**src/rtl/start_lights_seq_fsm.sv**
```systemverilog
// Start-lights sequencer: tick-paced thermometer fill, hold until the random delay
// expires, then all lamps out with a go pulse; jump starts divert to a timed fault flash.
module start_lights_seq_fsm #(
    parameter int N_LIGHTS        = 10,
    parameter int TICKS_PER_LIGHT = 1,
    parameter int FILL_DIR        = 0,
    parameter int JUMP_DETECT     = 1,
    parameter int FAULT_TICKS     = 8
) (
    input  logic                clk,
    input  logic                rst,
    input  logic                tick,
    input  logic                trigger,
    input  logic                delay_done,
    output logic                lfsr_en,
    output logic                start_delay,
    output logic [N_LIGHTS-1:0] lights,
    output logic                go,
    output logic                jump_start,
    output logic                busy
);

    localparam int IDX_W = $clog2(N_LIGHTS + 1);
    localparam logic [IDX_W-1:0] IDX_FULL   = IDX_W'(N_LIGHTS);
    localparam logic [3:0]       TCNT_LAST  = 4'(TICKS_PER_LIGHT - 1);
    localparam logic [7:0]       FCNT_LAST  = 8'(FAULT_TICKS - 1);

    typedef enum logic [2:0] {S_IDLE, S_FILL, S_HOLD, S_OUT, S_FAULT} state_t;

    state_t              state, state_nxt;
    logic                trig_prev;
    logic                start_req, start_req_nxt;
    logic [IDX_W-1:0]    light_idx, light_idx_nxt;
    logic [3:0]          tick_cnt, tick_cnt_nxt;
    logic [7:0]          fault_cnt, fault_cnt_nxt;
    logic [N_LIGHTS-1:0] lights_nxt;
    logic                lfsr_en_nxt, start_delay_nxt, go_nxt, jump_start_nxt, busy_nxt;
    logic                press, jump;

    // Shifting a one in from the fill end keeps the pattern a thermometer.
    function automatic logic [N_LIGHTS-1:0] add_lamp(input logic [N_LIGHTS-1:0] cur);
        if (FILL_DIR == 0) return {cur[N_LIGHTS-2:0], 1'b1};
        else               return {1'b1, cur[N_LIGHTS-1:1]};
    endfunction

    assign press = trig_prev & ~trigger;
    assign jump  = press && (JUMP_DETECT != 0);

    always_comb begin
        state_nxt       = state;
        start_req_nxt   = start_req;
        light_idx_nxt   = light_idx;
        tick_cnt_nxt    = tick_cnt;
        fault_cnt_nxt   = fault_cnt;
        lights_nxt      = lights;
        lfsr_en_nxt     = lfsr_en;
        start_delay_nxt = 1'b0;
        go_nxt          = 1'b0;
        jump_start_nxt  = jump_start;

        case (state)
            S_IDLE: begin
                if (tick && start_req) begin
                    state_nxt     = S_FILL;
                    lights_nxt    = add_lamp('0);
                    lfsr_en_nxt   = 1'b1;
                    light_idx_nxt = IDX_W'(1);
                    tick_cnt_nxt  = '0;
                    start_req_nxt = 1'b0;
                end else if (press) begin
                    start_req_nxt = 1'b1;
                end
            end
            S_FILL: begin
                // A jump start wins even over the tick that would finish the fill.
                if (jump) begin
                    state_nxt      = S_FAULT;
                    lights_nxt     = '1;
                    jump_start_nxt = 1'b1;
                    lfsr_en_nxt    = 1'b0;
                    fault_cnt_nxt  = '0;
                end else if (tick) begin
                    if (tick_cnt == TCNT_LAST) begin
                        tick_cnt_nxt = '0;
                        if (light_idx < IDX_FULL) begin
                            lights_nxt    = add_lamp(lights);
                            light_idx_nxt = light_idx + IDX_W'(1);
                        end else begin
                            state_nxt       = S_HOLD;
                            lfsr_en_nxt     = 1'b0;
                            start_delay_nxt = 1'b1;
                        end
                    end else begin
                        tick_cnt_nxt = tick_cnt + 4'd1;
                    end
                end
            end
            S_HOLD: begin
                if (delay_done) begin
                    state_nxt  = S_OUT;
                    lights_nxt = '0;
                    go_nxt     = 1'b1;
                end else if (jump) begin
                    state_nxt      = S_FAULT;
                    lights_nxt     = '1;
                    jump_start_nxt = 1'b1;
                    lfsr_en_nxt    = 1'b0;
                    fault_cnt_nxt  = '0;
                end
            end
            S_OUT: begin
                state_nxt = S_IDLE;
            end
            S_FAULT: begin
                if (tick) begin
                    if (fault_cnt == FCNT_LAST) begin
                        state_nxt      = S_IDLE;
                        lights_nxt     = '0;
                        jump_start_nxt = 1'b0;
                    end else begin
                        lights_nxt    = ~lights;
                        fault_cnt_nxt = fault_cnt + 8'd1;
                    end
                end
            end
            default: begin
                state_nxt      = S_IDLE;
                lights_nxt     = '0;
                lfsr_en_nxt    = 1'b0;
                jump_start_nxt = 1'b0;
            end
        endcase

        busy_nxt = (state_nxt != S_IDLE);
    end

    always_ff @(posedge clk) begin
        if (rst) begin
            state       <= S_IDLE;
            trig_prev   <= 1'b1;
            start_req   <= 1'b0;
            light_idx   <= '0;
            tick_cnt    <= '0;
            fault_cnt   <= '0;
            lights      <= '0;
            lfsr_en     <= 1'b0;
            start_delay <= 1'b0;
            go          <= 1'b0;
            jump_start  <= 1'b0;
            busy        <= 1'b0;
        end else begin
            state       <= state_nxt;
            trig_prev   <= trigger;
            start_req   <= start_req_nxt;
            light_idx   <= light_idx_nxt;
            tick_cnt    <= tick_cnt_nxt;
            fault_cnt   <= fault_cnt_nxt;
            lights      <= lights_nxt;
            lfsr_en     <= lfsr_en_nxt;
            start_delay <= start_delay_nxt;
            go          <= go_nxt;
            jump_start  <= jump_start_nxt;
            busy        <= busy_nxt;
        end
    end

endmodule

```
**config.mk**
```make
export PLATFORM = ihp-sg13g2
export DESIGN_NAME = start_lights_seq_fsm
export DESIGN_NICKNAME = d
export VERILOG_FILES = /design/src/rtl/start_lights_seq_fsm.sv
export SDC_FILE = /design/constraint.sdc
export NUM_CORES = 1
export LEC_CHECK = 0
export BUFFER_PORTS_ARGS = -buffer_cell sg13g2_buf_2
export CAP_MARGIN = 20
export CORE_ASPECT_RATIO = 1.1
export CORE_MARGIN = 22
export CORE_UTILIZATION = 61
export CTS_BUF_LIST = sg13g2_buf_4 sg13g2_buf_8
export DETAILED_ROUTE_END_ITERATION = 12
export MAX_ROUTING_LAYER = Metal4
export PLACE_DENSITY = 0.95
export SETUP_SLACK_MARGIN = 0.3
export SYNTH_ARGS = -nofsm -noshare
export SYNTH_HDL_FRONTEND = slang
export SYNTH_SLANG_ARGS = --single-unit
export TNS_END_PERCENT = 100
```
**constraint.sdc**
```tcl
create_clock -name clk -period 1.4 [get_ports clk]
set_clock_uncertainty 0.05 [all_clocks]
set_input_delay 0.28 -clock clk [delete_from_list [all_inputs] [get_ports clk]]
set_output_delay 0.28 -clock clk [all_outputs]
set_load 0.05 [all_outputs]
```
Word-level counts from Yosys, hierarchy flattened
Index checks and enable logic that the tools add are counted.
{ "classes": {"add_sub_neg": 3, "n_lt_le_gt_ge": 1, "n_eq_ne": 20, "n_mux": 53, "n_bitwise": 10, "n_reduce_logical": 18} }
{ "ops": {"columns": ["cell", "n"], "rows": [
  ["10-bit 2-to-1 mux", 9],
  ["10-bit one-hot mux with 5 select lines", 1],
  ["4-bit 2-to-1 mux", 9],
  ["8-bit 2-to-1 mux", 4],
  ["3-bit 2-to-1 mux", 9],
  ["8-bit one-hot mux with 3 select lines", 1],
  ["2-bit != test (second input constant)", 10],
  ["4-bit one-hot mux with 2 select lines", 2],
  ["1-bit 2-to-1 mux", 15],
  ["3-bit != test (second input constant)", 5],
  ["7-bit AND reduction", 2],
  ["3-bit one-hot mux with 4 select lines", 1],
  ["4-bit AND reduction", 3],
  ["10-bit NOT", 1],
  ["4-bit by 1-bit adder with 4-bit output (second input constant)", 2],
  ["8-bit by 1-bit adder with 8-bit output (second input constant)", 1],
  ["8-bit by 3-bit == test with 1-bit output (second input constant)", 1],
  ["1-bit NOT", 8],
  ["1-bit one-hot mux with 4 select lines", 2],
  ["3-bit by 2-bit == test with 1-bit output (second input constant)", 2],
  ["6-bit AND reduction", 1],
  ["3-bit nonzero test", 2],
  ["2-bit OR reduction", 3],
  ["5-bit OR reduction", 1],
  ["other kinds (9)", 10]
]} }
{ "totals": {"reg_bits": 36, "in_bits": 5, "output_inout_bits": 15, "elab_cells": 117} }

Logic depth before layout (Yosys ltp)
Gate-level depths: netlist of the first run.
{ "depth": {"depth_word": 7, "depth_mapped": 7, "mapped_depth_nobuf": 5} }

Least setup slack after synthesis of the first run
OpenSTA, ideal clock, no wires.
{ "synth_timing": {"path_type": "reg-to-reg", "start": "reg fault_cnt[3]", "end": "reg jump_start", "t_arrival_ns": 0.983, "required_time_ns": 1.211, "path_slack_ns": 0.228, "stages_incl_launch_ff": 8, "period_less_slack_ns": 1.172, "cell_sequence": "dfrbpq_1 or4_1 or3_1 buf_4 and2_1 buf_4 nand3b_1 a221oi_1"} }
{ "synth_between": {"elab_chain_len": 3} }
{ "synth_rtl": {"columns": ["element", "line", "rtl"], "rows": [
  ["start: declaration", "35", "logic [7:0] fault_cnt, fault_cnt_nxt;"],
  ["start signal: assignment", "157", "fault_cnt <= fault_cnt_nxt;"],
  ["8-bit by 3-bit == test with 1-bit output", "116", "if (fault_cnt == FCNT_LAST) begin"],
  ["2-bit != test (no line)", null, null],
  ["4-bit AND reduction (no line)", null, null],
  ["end signal: assignment", "162", "jump_start <= jump_start_nxt;"],
  ["end: declaration", "19", "output logic jump_start,"]
]} }
Every way passes these cells.
A chain may end at the register's enable or synchronous reset.

Final worst setup path of the first run
{ "layout_timing": {"start": "reg fault_cnt[5]", "end": "reg fault_cnt[0]"} }
{ "layout_between": {"elab_chain_len": 3} }
{ "layout_rtl": {"columns": ["element", "line"], "rows": [
  ["8-bit by 3-bit == test with 1-bit output", "116"],
  ["2-bit != test (no line)", null],
  ["4-bit AND reduction (no line)", null]
]} }
Every way passes these cells.

==> results of run 1 <==
## critical path, delay by kind of cell, from the launching register on
family / cells / cell delay [ns]
and+or+nand+nor: 3 / 0.51
DFF: 1 / 0.19
buffers and inverters: 1 / 0.15
AOI/OAI and AO/OA: 1 / 0.16
muxes: 1 / 0.11
## report_power, final
| group | internal (W) | switching (W) |
|---|---|---|
| Sequential | 0.00145 | 0.0000168 |
| Clock | 0.000244 | 0.000241 |
| Combinational | 0.0000959 | 0.000196 |
## cell families after synthesis
kind of cell              count (synthesis)  share of synthesized area, %
other                                     1                         0.193
xor gates and xnor gates                  3                          1.16
buffers and inverters                    35                          7.33
muxes                                     3                          1.45
and+or+nand+nor                          98                          23.6
AOI/OAI and AO/OA                        67                          19.3
DFF                                      36                          46.9
## metal layers
layer	track usage [%]	share of wire, %
Metal2	20.4	49
Metal3	8.91	37
Metal4	0.256	13
Metal5	-	0
## cell usage in the layout (no fill, tap or decap), types with 7 or more instances in the layout
cell	instances
buf_1	48
buf_2	39
tiehi	36
dfrbpq_1	25
nand2_1	23
inv_1	22
o21ai_1	20
a221oi_1	15
nor2_1	14
a22oi_1	13
a21oi_1	13
dfrbpq_2	11
buf_4	9
nand3_1	8
nand2b_1	7
## state kept, by name (all words and copies together), names as in the netlist
name,count
lights,10
tick_cnt,4
light_idx,4
go,1
fault_cnt,8
busy,1
trig_prev,1
state,3
jump_start,1
start_delay,1
start_req,1
lfsr_en,1
## layout make-up
cell class,instances,area (um^2)
Tie cell,36,261
Multi-Input combinational cell,171,1790
Clock inverter,4,21.8
Sequential cell,36,1780
Fill cell,200,1040
Timing Repair Buffer,90,773
Clock buffer,9,131
Inverter,19,105
## metrics by stage
| stage | util (%) | setup slack (ns) | instances |
|---|---|---|---|
| 2_1_floorplan | - | 0.248 | 278 |
| 3_3_place_gp | 71.2 | 0.114 | 306 |
| 3_5_place_dp | 71.2 | 0.0806 | 306 |
| 4_1_cts | 78.8 | 0.207 | 350 |
| 5_1_grt | 82.5 | 0.0685 | 365 |
| 6_report | 82.5 | 0.124 | 365 |
## worst max path at each step
stage                     cells after the start                         to                 startpoint
after floorplan                               7    jump_start$_SDFFE_PP0P_  fault_cnt[3]$_SDFFE_PP0P_
after global placement                        5  fault_cnt[0]$_SDFFE_PP0P_  fault_cnt[0]$_SDFFE_PP0P_
after detailed placement                      6     lights[9]$_SDFFE_PP0P_        state[0]$_SDFF_PP0_
after CTS                                     6     lights[4]$_SDFFE_PP0P_   tick_cnt[2]$_SDFFE_PP0P_
after global routing                          6  light_idx[3]$_SDFFE_PP0P_   tick_cnt[3]$_SDFFE_PP0P_
final                                         6  fault_cnt[0]$_SDFFE_PP0P_  fault_cnt[5]$_SDFFE_PP0P_
## timing repair
action                                  4_1_cts  5_1_grt
pin swaps                                    35       33
endpoints found under the setup margin       30       32
hold buffers                                  0        0
gates resized for setup                      24       24
hold endpoints to repair                      0        0
setup buffers                                31       15
==> run summary, run 1 <==
After detailed routing, the number of vias per cell comes to 6.56. The run finished with clean final reports. Core outline area: 5910 um^2. In this run the tightest slew margin relative to its limit is 91.8%.

The peak clock frequency supported by timing is 784 MHz, and the worst-case vdd ir drop is 5.46 mV. The routed layout has 2,394 vias. Period utilization: 91.1%. The tools report the half-perimeter wire length after placement as 4940 um.

The worst register-to-register path has a depth of 6. The count of nets left with antenna violations after detail routing is 0, and the power density over the cells is 460 nW/um^2. The leakage power was 101 nW. After clock tree synthesis, the clock-pin slew on the worst setup and hold paths is 0.04 ns. The number of storage elements in the synthesis netlist was 36. The tools report the total number of placement rows as 21. Max-cap violations in this run came to 0. During placement, the flow inserted port buffers numbering 19.

The clock drives 36 sinks. For the pin with the worst max-slew slack, the measured transition is 0.206 ns. The tools report the endpoint of the worst hold path as fault_cnt[6]$_SDFFE_PP0P_. Counting I/O delays and the setup requirement, the final critical path takes 1.28 ns.

The tools report the antenna cell count as 0. The critical path is of the reg2reg type. The tools report the final net count as 368. Setup violation total in the final timing report: 0. Across all register-to-register paths, the minimum setup slack is 0.12 ns. The area of the die came out at 15,000 um^2.

The pin count of the biggest net entering global routing was 9. The startpoint identified for the worst hold timing path is rst. Prevailing post-synth register cell: dfrbpq_1.

Most common cell in the netlist: dfrbpq_1. The worst min-delay path class is in2reg. In this run the critical register-to-register path is captured at fault_cnt[0]$_SDFFE_PP0P_.

The logs give 0 for the max-slew violation count and 9 for the total clock buffers created by CTS. The clock root buffer is buf_4. Measured along the y axis, the die boundary spans 126 um. In this design, the stage delay of the slowest critical-path cell is 0.22 ns. The number of distinct library cells after synthesis is 32. The growth of design area from synthesis to finish came out at 29.5%. Sorting the synthesized cells by how often they occur yields 36 x dfrbpq_1, 23 x nand2_1, 20 x o21ai_1. The detailed router put a total of 4390 um of wire on Metal2.

On the final layout, the worst hold slack is 0.158 ns. Of all cell types, the one taking the most synthesized area is dfrbpq_1. STA classifies the critical path endpoint as a register. Each instance of the synthesized netlist takes up on average 15.5 um^2. In this run, the number of DRC markers left after iteration 0 of detailed routing was 213.

Counting instances, the worst hold path has a depth of 2. For this run, design rule violations remaining after detail routing come to 0. The final-report hold violation count came out at 0. The startpoint type of the worst setup path was a register.

The post-synthesis cell area was 3760 um^2; the top-area cell type share of the netlist area was 46.9%. After detailed placement, the total cell area comes to 4200 um^2. For the worst setup path, the data arrival time is 1.34 ns. For the Metal3 wirelength from detailed routing, the log shows 3290 um. The initial standard-cell utilization of the core is 63.7%, and the width of the chip is 119 um. The slowest stage of the critical path belongs to the cell or4_1. In the global route stage, overall resource usage came out at 9.75%.

The later pin in the worst-skew pair is clocked with a latency of 0.23 ns. The critical path goes through or4_1, or3_1, a22oi_1, buf_2, mux2_1, and2_1. The maximum level of the CTS H-tree is 3, and the final instance area is 4870 um^2.

For the final global-route overflow total, the log shows 0. For the worst setup path, the data required time is 1.46 ns. TritonCTS built the clock tree. For the final routed database, the setup TNS stands at 0 ns. Pin placement for this block handled 20 I/O pins.

The run gives 1 as the count of yosys warnings during synthesis. The layout cell share with drive strength beyond 1 came out at 23.6%. Setup repair after global routing could not meet its margin everywhere. Tap insertion was completed with 0 tapcells. The via count of the first global-routing pass was 1,981; the weighted congestion at the end of routability-driven global placement was 0.572. The startpoint identified for the worst register-to-register timing path is fault_cnt[5]$_SDFFE_PP0P_. Along the worst path, the maximum fanout reaches 5. The maximum number of buffers from clock root to sink is 2, and the number of antenna violations at the first check in global routing is 0. The first global-routing pass estimated 11,900 um of wire. For this run, the register share of the synthesized area comes to 46.9%.

The run gives 1190 um as the Metal4 wirelength from detailed routing. The pre-antenna-repair detailed-routing pass consisted of 4 iterations. By area the synthesized netlist is led by dfrbpq_1 47%, a221oi_1 5.8%, o21ai_1 4.8%.

The total length of routed wires is 8870 um, and the wire length per cell after detailed routing is 24.3 um. The cell count after synthesis was 243; the sum of internal, switching and leakage power was 0.00224 W. Max-fanout violation count: 0.
Power figures use the tool's default switching activity.
==> inputs of run 2 (changes only) <==
PLACE_DENSITY = 0.84   (was 0.95)
==> run 2 against run 1 <==
Against the previous run: final cell count decreased by 3.0%; worst setup slack better by 0.074 ns; critical path type unchanged; register-to-register slack better by 0.07 ns; cell area decreased by 1.4%; fmax up 6.2%; combinational power decreased by 5%; first-iteration DRC count decreased by 30%.
==> run summary, run 2 (synthesized netlist as in run 1, its figures left out) <==
The flow ran to the end, and the final reports show no timing, DRC or antenna violations. The final global-route overflow total is 0. The tools report the capturing element type of the critical path as a register. The tools report the combinational cell fraction of total power as 12.5%. Antenna cell count: 0. The startpoint type of the worst setup path is a register. In the finished design, the share of the clock period the worst path needs comes to 85.8%.

The floorplan step defined a die boundary enclosing 15,000 um^2. Sequential cells account for 65.9% of the total power. The internal power of the cells totals 0.00178 W.

Entering global routing, the biggest net connects 9 pins. The max-cap violation count was 0; the violation count after the first detailed-route iteration was 150. The clock passes through at most 2 buffers. For this run, design rule violations remaining after detail routing come to 0. IR analysis of the VDD net gives a maximum drop of 5.36 mV.

The logs give 9.54% for the overall routing resource usage and 0 for the number of antenna violations at the first check in global routing. For the final-report hold violation count, the log shows 0. In this run the count of I/O pins placed on the die edge is 20. The count of input and output buffers was 19. Ranked by flip-flop count, first place goes to lights.

The first global-routing pass estimated 11,500 um of wire. The register with the most flip-flops in the layout has 10 of them. STA puts the critical path data required time at 1.43 ns. Final critical delay including setup and external delays: 1.20 ns. Setup violations remaining at the end of the flow were counted as 0. Setup repair after global routing could not meet its margin everywhere.

The later-pin clock latency in the skew report is 0.23 ns, and the core outline area is 5910 um^2. The largest registers in the layout are lights (10), fault_cnt (8). The clock-pin slew on the worst setup and hold paths came out at 0.04 ns. The number of hold buffers added after CTS was 0. Adding up every negative setup slack in the final design gives 0 ns. The via total after detailed routing is 2,066, and the initial standard-cell utilization of the core is 63.7%.

The layout cell share with drive strength beyond 1 works out to 21.5%. Before antenna repair, the detailed router went through 4 iterations. Row generation in the floorplan step produced 21 rows.

The clock share of power is 21.7%. The net count of the finished layout is 357. The total length of routed wires was 7160 um. In the layout the commonest cells are 43 x buf_1, 36 x tiehi, 29 x dfrbpq_1, 29 x buf_2, 23 x nand2_1. Most common cell after layout, fill and taps aside: buf_1. The run gives 36 as the count of clock tree sinks. Along the worst path, the maximum fanout reaches 8.

For the pin with the worst max-slew slack, the measured transition is 0.226 ns. The run gives 5070 um as the half-perimeter wire length after placement. The arrival time of data at the critical path endpoint was 1.23 ns. Across all hold checks on the routed design, the worst slack comes to 0.188 ns. For this design the total switching power over the nets is 0.000434 W. Dividing the detail-routed wire length by the instance count gives 20.2 um. Clock tree synthesis selected as its root buffer the cell buf_4. The logs give 0 for the max-slew violation count and 0.608 for the weighted congestion at the end of routability-driven global placement. The detail route stage leaves a number of antenna-violating nets equal to 0. Across all register-to-register paths, the minimum setup slack is 0.20 ns. Using the TritonRoute via totals, the vias-per-cell ratio works out to 5.84.

For this design the ratio of total power to cell area is 462 nW/um^2. Compared with the post-synthesis result, the final layout area differs by 27.7%. The tools report the final-layout fill cell count as 238. Summing all flip-flop and latch instances after layout gives 1780 um^2.

The remaining max-slew budget at the tightest pin was 91.0%; the total clock buffers created by CTS was 9. TritonCTS built the clock tree. Static timing analysis puts the maximum clock frequency at 832 MHz. The worst setup path is of the reg2reg kind.

Net switching is 19.6% of the power. The via count of the first global-routing pass was 1,975; the maximum level of the CTS H-tree was 3. The worst min-delay path class is in2reg. The leakage power was 98.9 nW; the area of combinational cells with multiple inputs was 1800 um^2. The tools report the max-fanout violation count as 0. The die is 119 um wide.

The number of well-tap cells placed was 0. Measured along the y axis, the die boundary spans 126 um.
-- run 2: cell count changes in the layout (fill, tap and decap cells not counted), moves of 2 or more --
cell and change:
buf_2 -10, buf_1 -5, buf_4 +4, dfrbpq_1 +4, dfrbpq_2 -4, nor2_1 +2
nor2_2 -2
-- run 2: critical path, stage by stage, from the launching register on --
cell,delay (ns)
dfrbpq_2,0.19
nor4_2,0.18
nand3_1,0.16
a22oi_1,0.12
o21ai_1,0.10
buf_4,0.11
a221oi_1,0.15
-- run 2: worst paths after layout --
path / startpoint / endpoint / cells after the start
hold reg to reg: light_idx[3]$_SDFFE_PP0P_ / light_idx[3]$_SDFFE_PP0P_ / 2
setup reg to reg: tick_cnt[3]$_SDFFE_PP0P_ / lights[9]$_SDFFE_PP0P_ / 6
hold / removal: rst / tick_cnt[3]$_SDFFE_PP0P_ / 2
setup / recovery: tick_cnt[3]$_SDFFE_PP0P_ / lights[9]$_SDFFE_PP0P_ / 6
-- run 2: repair_timing --
action	4_1_cts	5_1_grt
gates resized for setup	25	12
endpoints found under the setup margin	32	32
setup buffers	24	11
pin swaps	26	31
-- run 2: power groups by stage --
stage                     Sequential, W  Combinational (W)  Clock [W]
final                           0.00146           0.000277   0.000481
after global routing            0.00146           0.000301   0.000537
after CTS                       0.00146           0.000262   0.000491
after detailed placement        0.00148           0.000245          0
after global placement          0.00148           0.000242          0
after floorplan                 0.00153           0.000123          0
-- run 2: stage by stage --
step	cell area (um^2)	cells	total power (W)	setup WS (ns)	util (%)
after floorplan	4030	278	0.00165	0.248	-
after global placement	4220	306	0.00172	0.0969	71.4
after detailed placement	4220	306	0.00172	0.0756	71.4
after CTS	4650	343	0.00221	0.167	78.7
after global routing	4800	354	0.00230	0.111	81.3
final	4800	354	0.00222	0.198	81.3
-- run 2: final cells by class --
class | instances | area share (%)
Tie cell | 36 | 5.44
Inverter | 19 | 2.19
Sequential cell | 36 | 37.0
Timing Repair Buffer | 79 | 14.7
Clock buffer | 9 | 2.72
Multi-Input combinational cell | 171 | 37.6
Clock inverter | 4 | 0.453
-- run 2: per-layer routing --
metal	share of wire, %	global-route usage, %	wire length (um)
Metal5	0	-	0
Metal2	57	19.5	4060
Metal3	38	9.20	2740
Metal4	5.0	0.0958	359
==> inputs of run 3 (changes only) <==
SETUP_SLACK_MARGIN = 0.05   (was 0.3)
==> run 3 against run 2 <==
Against the previous run: fmax is 6.5% lower; hold slack worse by 0.027 ns; wire length is 8.0% lower; via count is 9.1% lower; first-iteration DRC count is 13% lower; worst setup slack worse by 0.084 ns; register-to-register slack worse by 0.08 ns; total power is 0.69% lower; sequential power hardly changed; sequential cell count stayed put; cell area is 8.0% lower.
==> run summary, run 3 (synthesized netlist as in run 1, its figures left out) <==
The most common cell after layout, fill and taps aside was tiehi. The flip-flop count of the largest register after layout came out at 10. The peak clock frequency supported by timing was 778 MHz.

During tapcell insertion the tool placed 0 well taps. For the worst-skew pair, the clock arrives at the later sink with an insertion delay of 0.23 ns. Detailed routing placed a total of 217 um of wire on Metal4.

The clock net in this run drives a total of 36 sinks. The count of placed standard cells in the final layout, fillers left out is 325, and the max-slew violation count is 0. The initial utilization of the core area, before any placement, comes to 63.7%. The type of the worst setup path is reg2reg. Row generation in the floorplan step produced 21 rows. The worst hold path belongs to the class in2reg.

The tools report the area of the die as 15,000 um^2. TritonCTS built the clock tree. The width of the chip was 119 um. The total area inside the core boundary comes to 5910 um^2.

For the Metal3 wirelength from detailed routing, the log shows 2770 um. At the end of routability-driven placement, the weighted congestion stood at 0.567. Max-cap violations in this run came to 0. The post-route setup TNS came out at 0 ns.

Counting flops per register, the top entry is lights. The wire length of the first global-routing pass came out at 10,800 um. The H-tree generated during clock tree synthesis spans 3 levels. Setup repair after global routing could not meet its margin everywhere. The run finished with clean final reports. Counting the buffers created by CTS gives 9. The final net count is 328. The run gives 1,885 as the via count of the first global-routing pass. The run gives 9.06% as the overall routing resource usage.

The final critical delay including setup and external delays was 1.29 ns; the pin slew with the least headroom to its limit was 0.255 ns. The remaining max-slew budget at the tightest pin is 89.8%, and the number of iterations in the first detailed-routing pass is 4. The setup violation total in the final timing report is 0, and the growth of design area from synthesis to finish is 17.4%. Global routing finished with a remaining overflow of 0. The maximum number of buffers from clock root to sink was 2; the count of hold-fix buffers inserted at cts was 0. The final-layout fill cell count came out at 257. Measured along the y axis, the die boundary spans 126 um. Clock root buffer: buf_4. In the finished design, the share of the clock period the worst path needs comes to 91.8%. The wire length per cell after detailed routing was 20.3 um; the number of antenna violations at the first check in global routing was 0. Cells with a size suffix above 1 make up 13.8% of the layout.

Entering global routing, the biggest net connects 9 pins. In the routed design, unresolved DRC markers number 0. After detailed routing, the wire length on Metal2 is 3600 um.

STA classifies the critical path endpoint as a register. The multi-input combinational cells in the finished layout cover a total of 1720 um^2. In the final layout, the registers with the most flip-flops are lights (10), fault_cnt (8). The tools report the startpoint type of the worst setup path as a register. VDD sags by at most 4.07 mV. Once placement completed, the tool counted placed cells totaling 310. For the max-fanout violation count, the log shows 0. Power spread over the standard cell area amounts to 499 nW/um^2. The routed layout has 1,879 vias.

The I/O pin count is 20. Clock-pin slew was measured on the worst setup and hold paths at 0.05 ns. The run gives 1770 um^2 as the sequential cell area in the final layout. The number of vias per cell after detailed routing was 5.78. At the worst endpoint, the arrival time is 1.34 ns. The maximum fanout count along the critical path works out to 7. 0 antenna diodes ended up in the layout. The leakage power is 117 nW. The total length of routed wires is 6580 um, and the violation count after the first detailed-route iteration is 131.

The top cell types in the final layout, fill and taps aside, are 36 x tiehi, 34 x dfrbpq_1, 25 x buf_2, 25 x buf_1. The detail route stage leaves a number of antenna-violating nets equal to 0. Port buffering added 19 buffers.

The final-report hold violation count was 0; the half-perimeter wire length after placement was 5130 um. At the worst endpoint, the required time is 1.45 ns.
run 3: final timing paths:
kind	start	endpoint	slack [ns]	cells past startpoint
max reg2reg	fault_cnt[3]$_SDFFE_PP0P_	fault_cnt[2]$_SDFFE_PP0P_	0.11	6
max	fault_cnt[3]$_SDFFE_PP0P_	fault_cnt[2]$_SDFFE_PP0P_	0.11	6
min	rst	fault_cnt[1]$_SDFFE_PP0P_	0.16	2
min reg2reg	light_idx[3]$_SDFFE_PP0P_	light_idx[3]$_SDFFE_PP0P_	0.26	2
run 3: timing repair:
| item | CTS | global route |
|---|---|---|
| gates resized for setup | 0 | 9 |
| setup endpoints to repair | 0 | 15 |
| setup buffers | 0 | 2 |
run 3: final cells by class:
| cell class | count | share of cell area, % |
|---|---|---|
| Clock inverter | 4 | 0.493 |
| Inverter | 19 | 2.34 |
| Tie cell | 36 | 5.92 |
| Clock buffer | 9 | 2.96 |
| Sequential cell | 36 | 40.0 |
| Multi-Input combinational cell | 171 | 39.0 |
| Timing Repair Buffer | 50 | 9.24 |
run 3: through the flow:
| stage | utilization, % | instance area [um^2] | hold slack, ns | setup slack [ns] | total power, W |
|---|---|---|---|---|---|
| after global routing | 74.8 | 4420 | 0.147 | 0.0429 | 0.00228 |
| final | 74.8 | 4420 | 0.161 | 0.115 | 0.00220 |
| after detailed placement | 71.6 | 4230 | 0.248 | 0.0930 | 0.00172 |
| after global placement | 71.6 | 4230 | 0.241 | 0.101 | 0.00171 |
| after CTS | 74.2 | 4380 | 0.159 | 0.0922 | 0.00220 |
| after floorplan | - | 4020 | 0.223 | 0.228 | 0.00165 |
run 3: critical path, cell delays in order, from the launching register on:
cell and delay (ns):
dfrbpq_1 0.21, or4_1 0.22, or3_1 0.21, a22oi_1 0.14
buf_1 0.14, o21ai_1 0.09, a21oi_1 0.10
run 3: where the power goes:
| group | switching [W] | total [W] | internal (W) |
|---|---|---|---|
| Sequential | 0.0000148 | 0.00146 | 0.00144 |
| Clock | 0.000251 | 0.000495 | 0.000244 |
| Combinational | 0.000174 | 0.000251 | 0.0000767 |
| Total | 0.000439 | 0.00220 | 0.00176 |
run 3: per-layer routing:
| metal | part of all wire [%] | vias to the layer above | GRT usage [%] |
|---|---|---|---|
| Metal1 | - | 1014 | - |
| Metal4 | 3.3 | 0 | 0 |
| Metal2 | 55 | 809 | 17.7 |
| Metal3 | 42 | 56 | 9.37 |
| Metal5 | 0 | - | - |
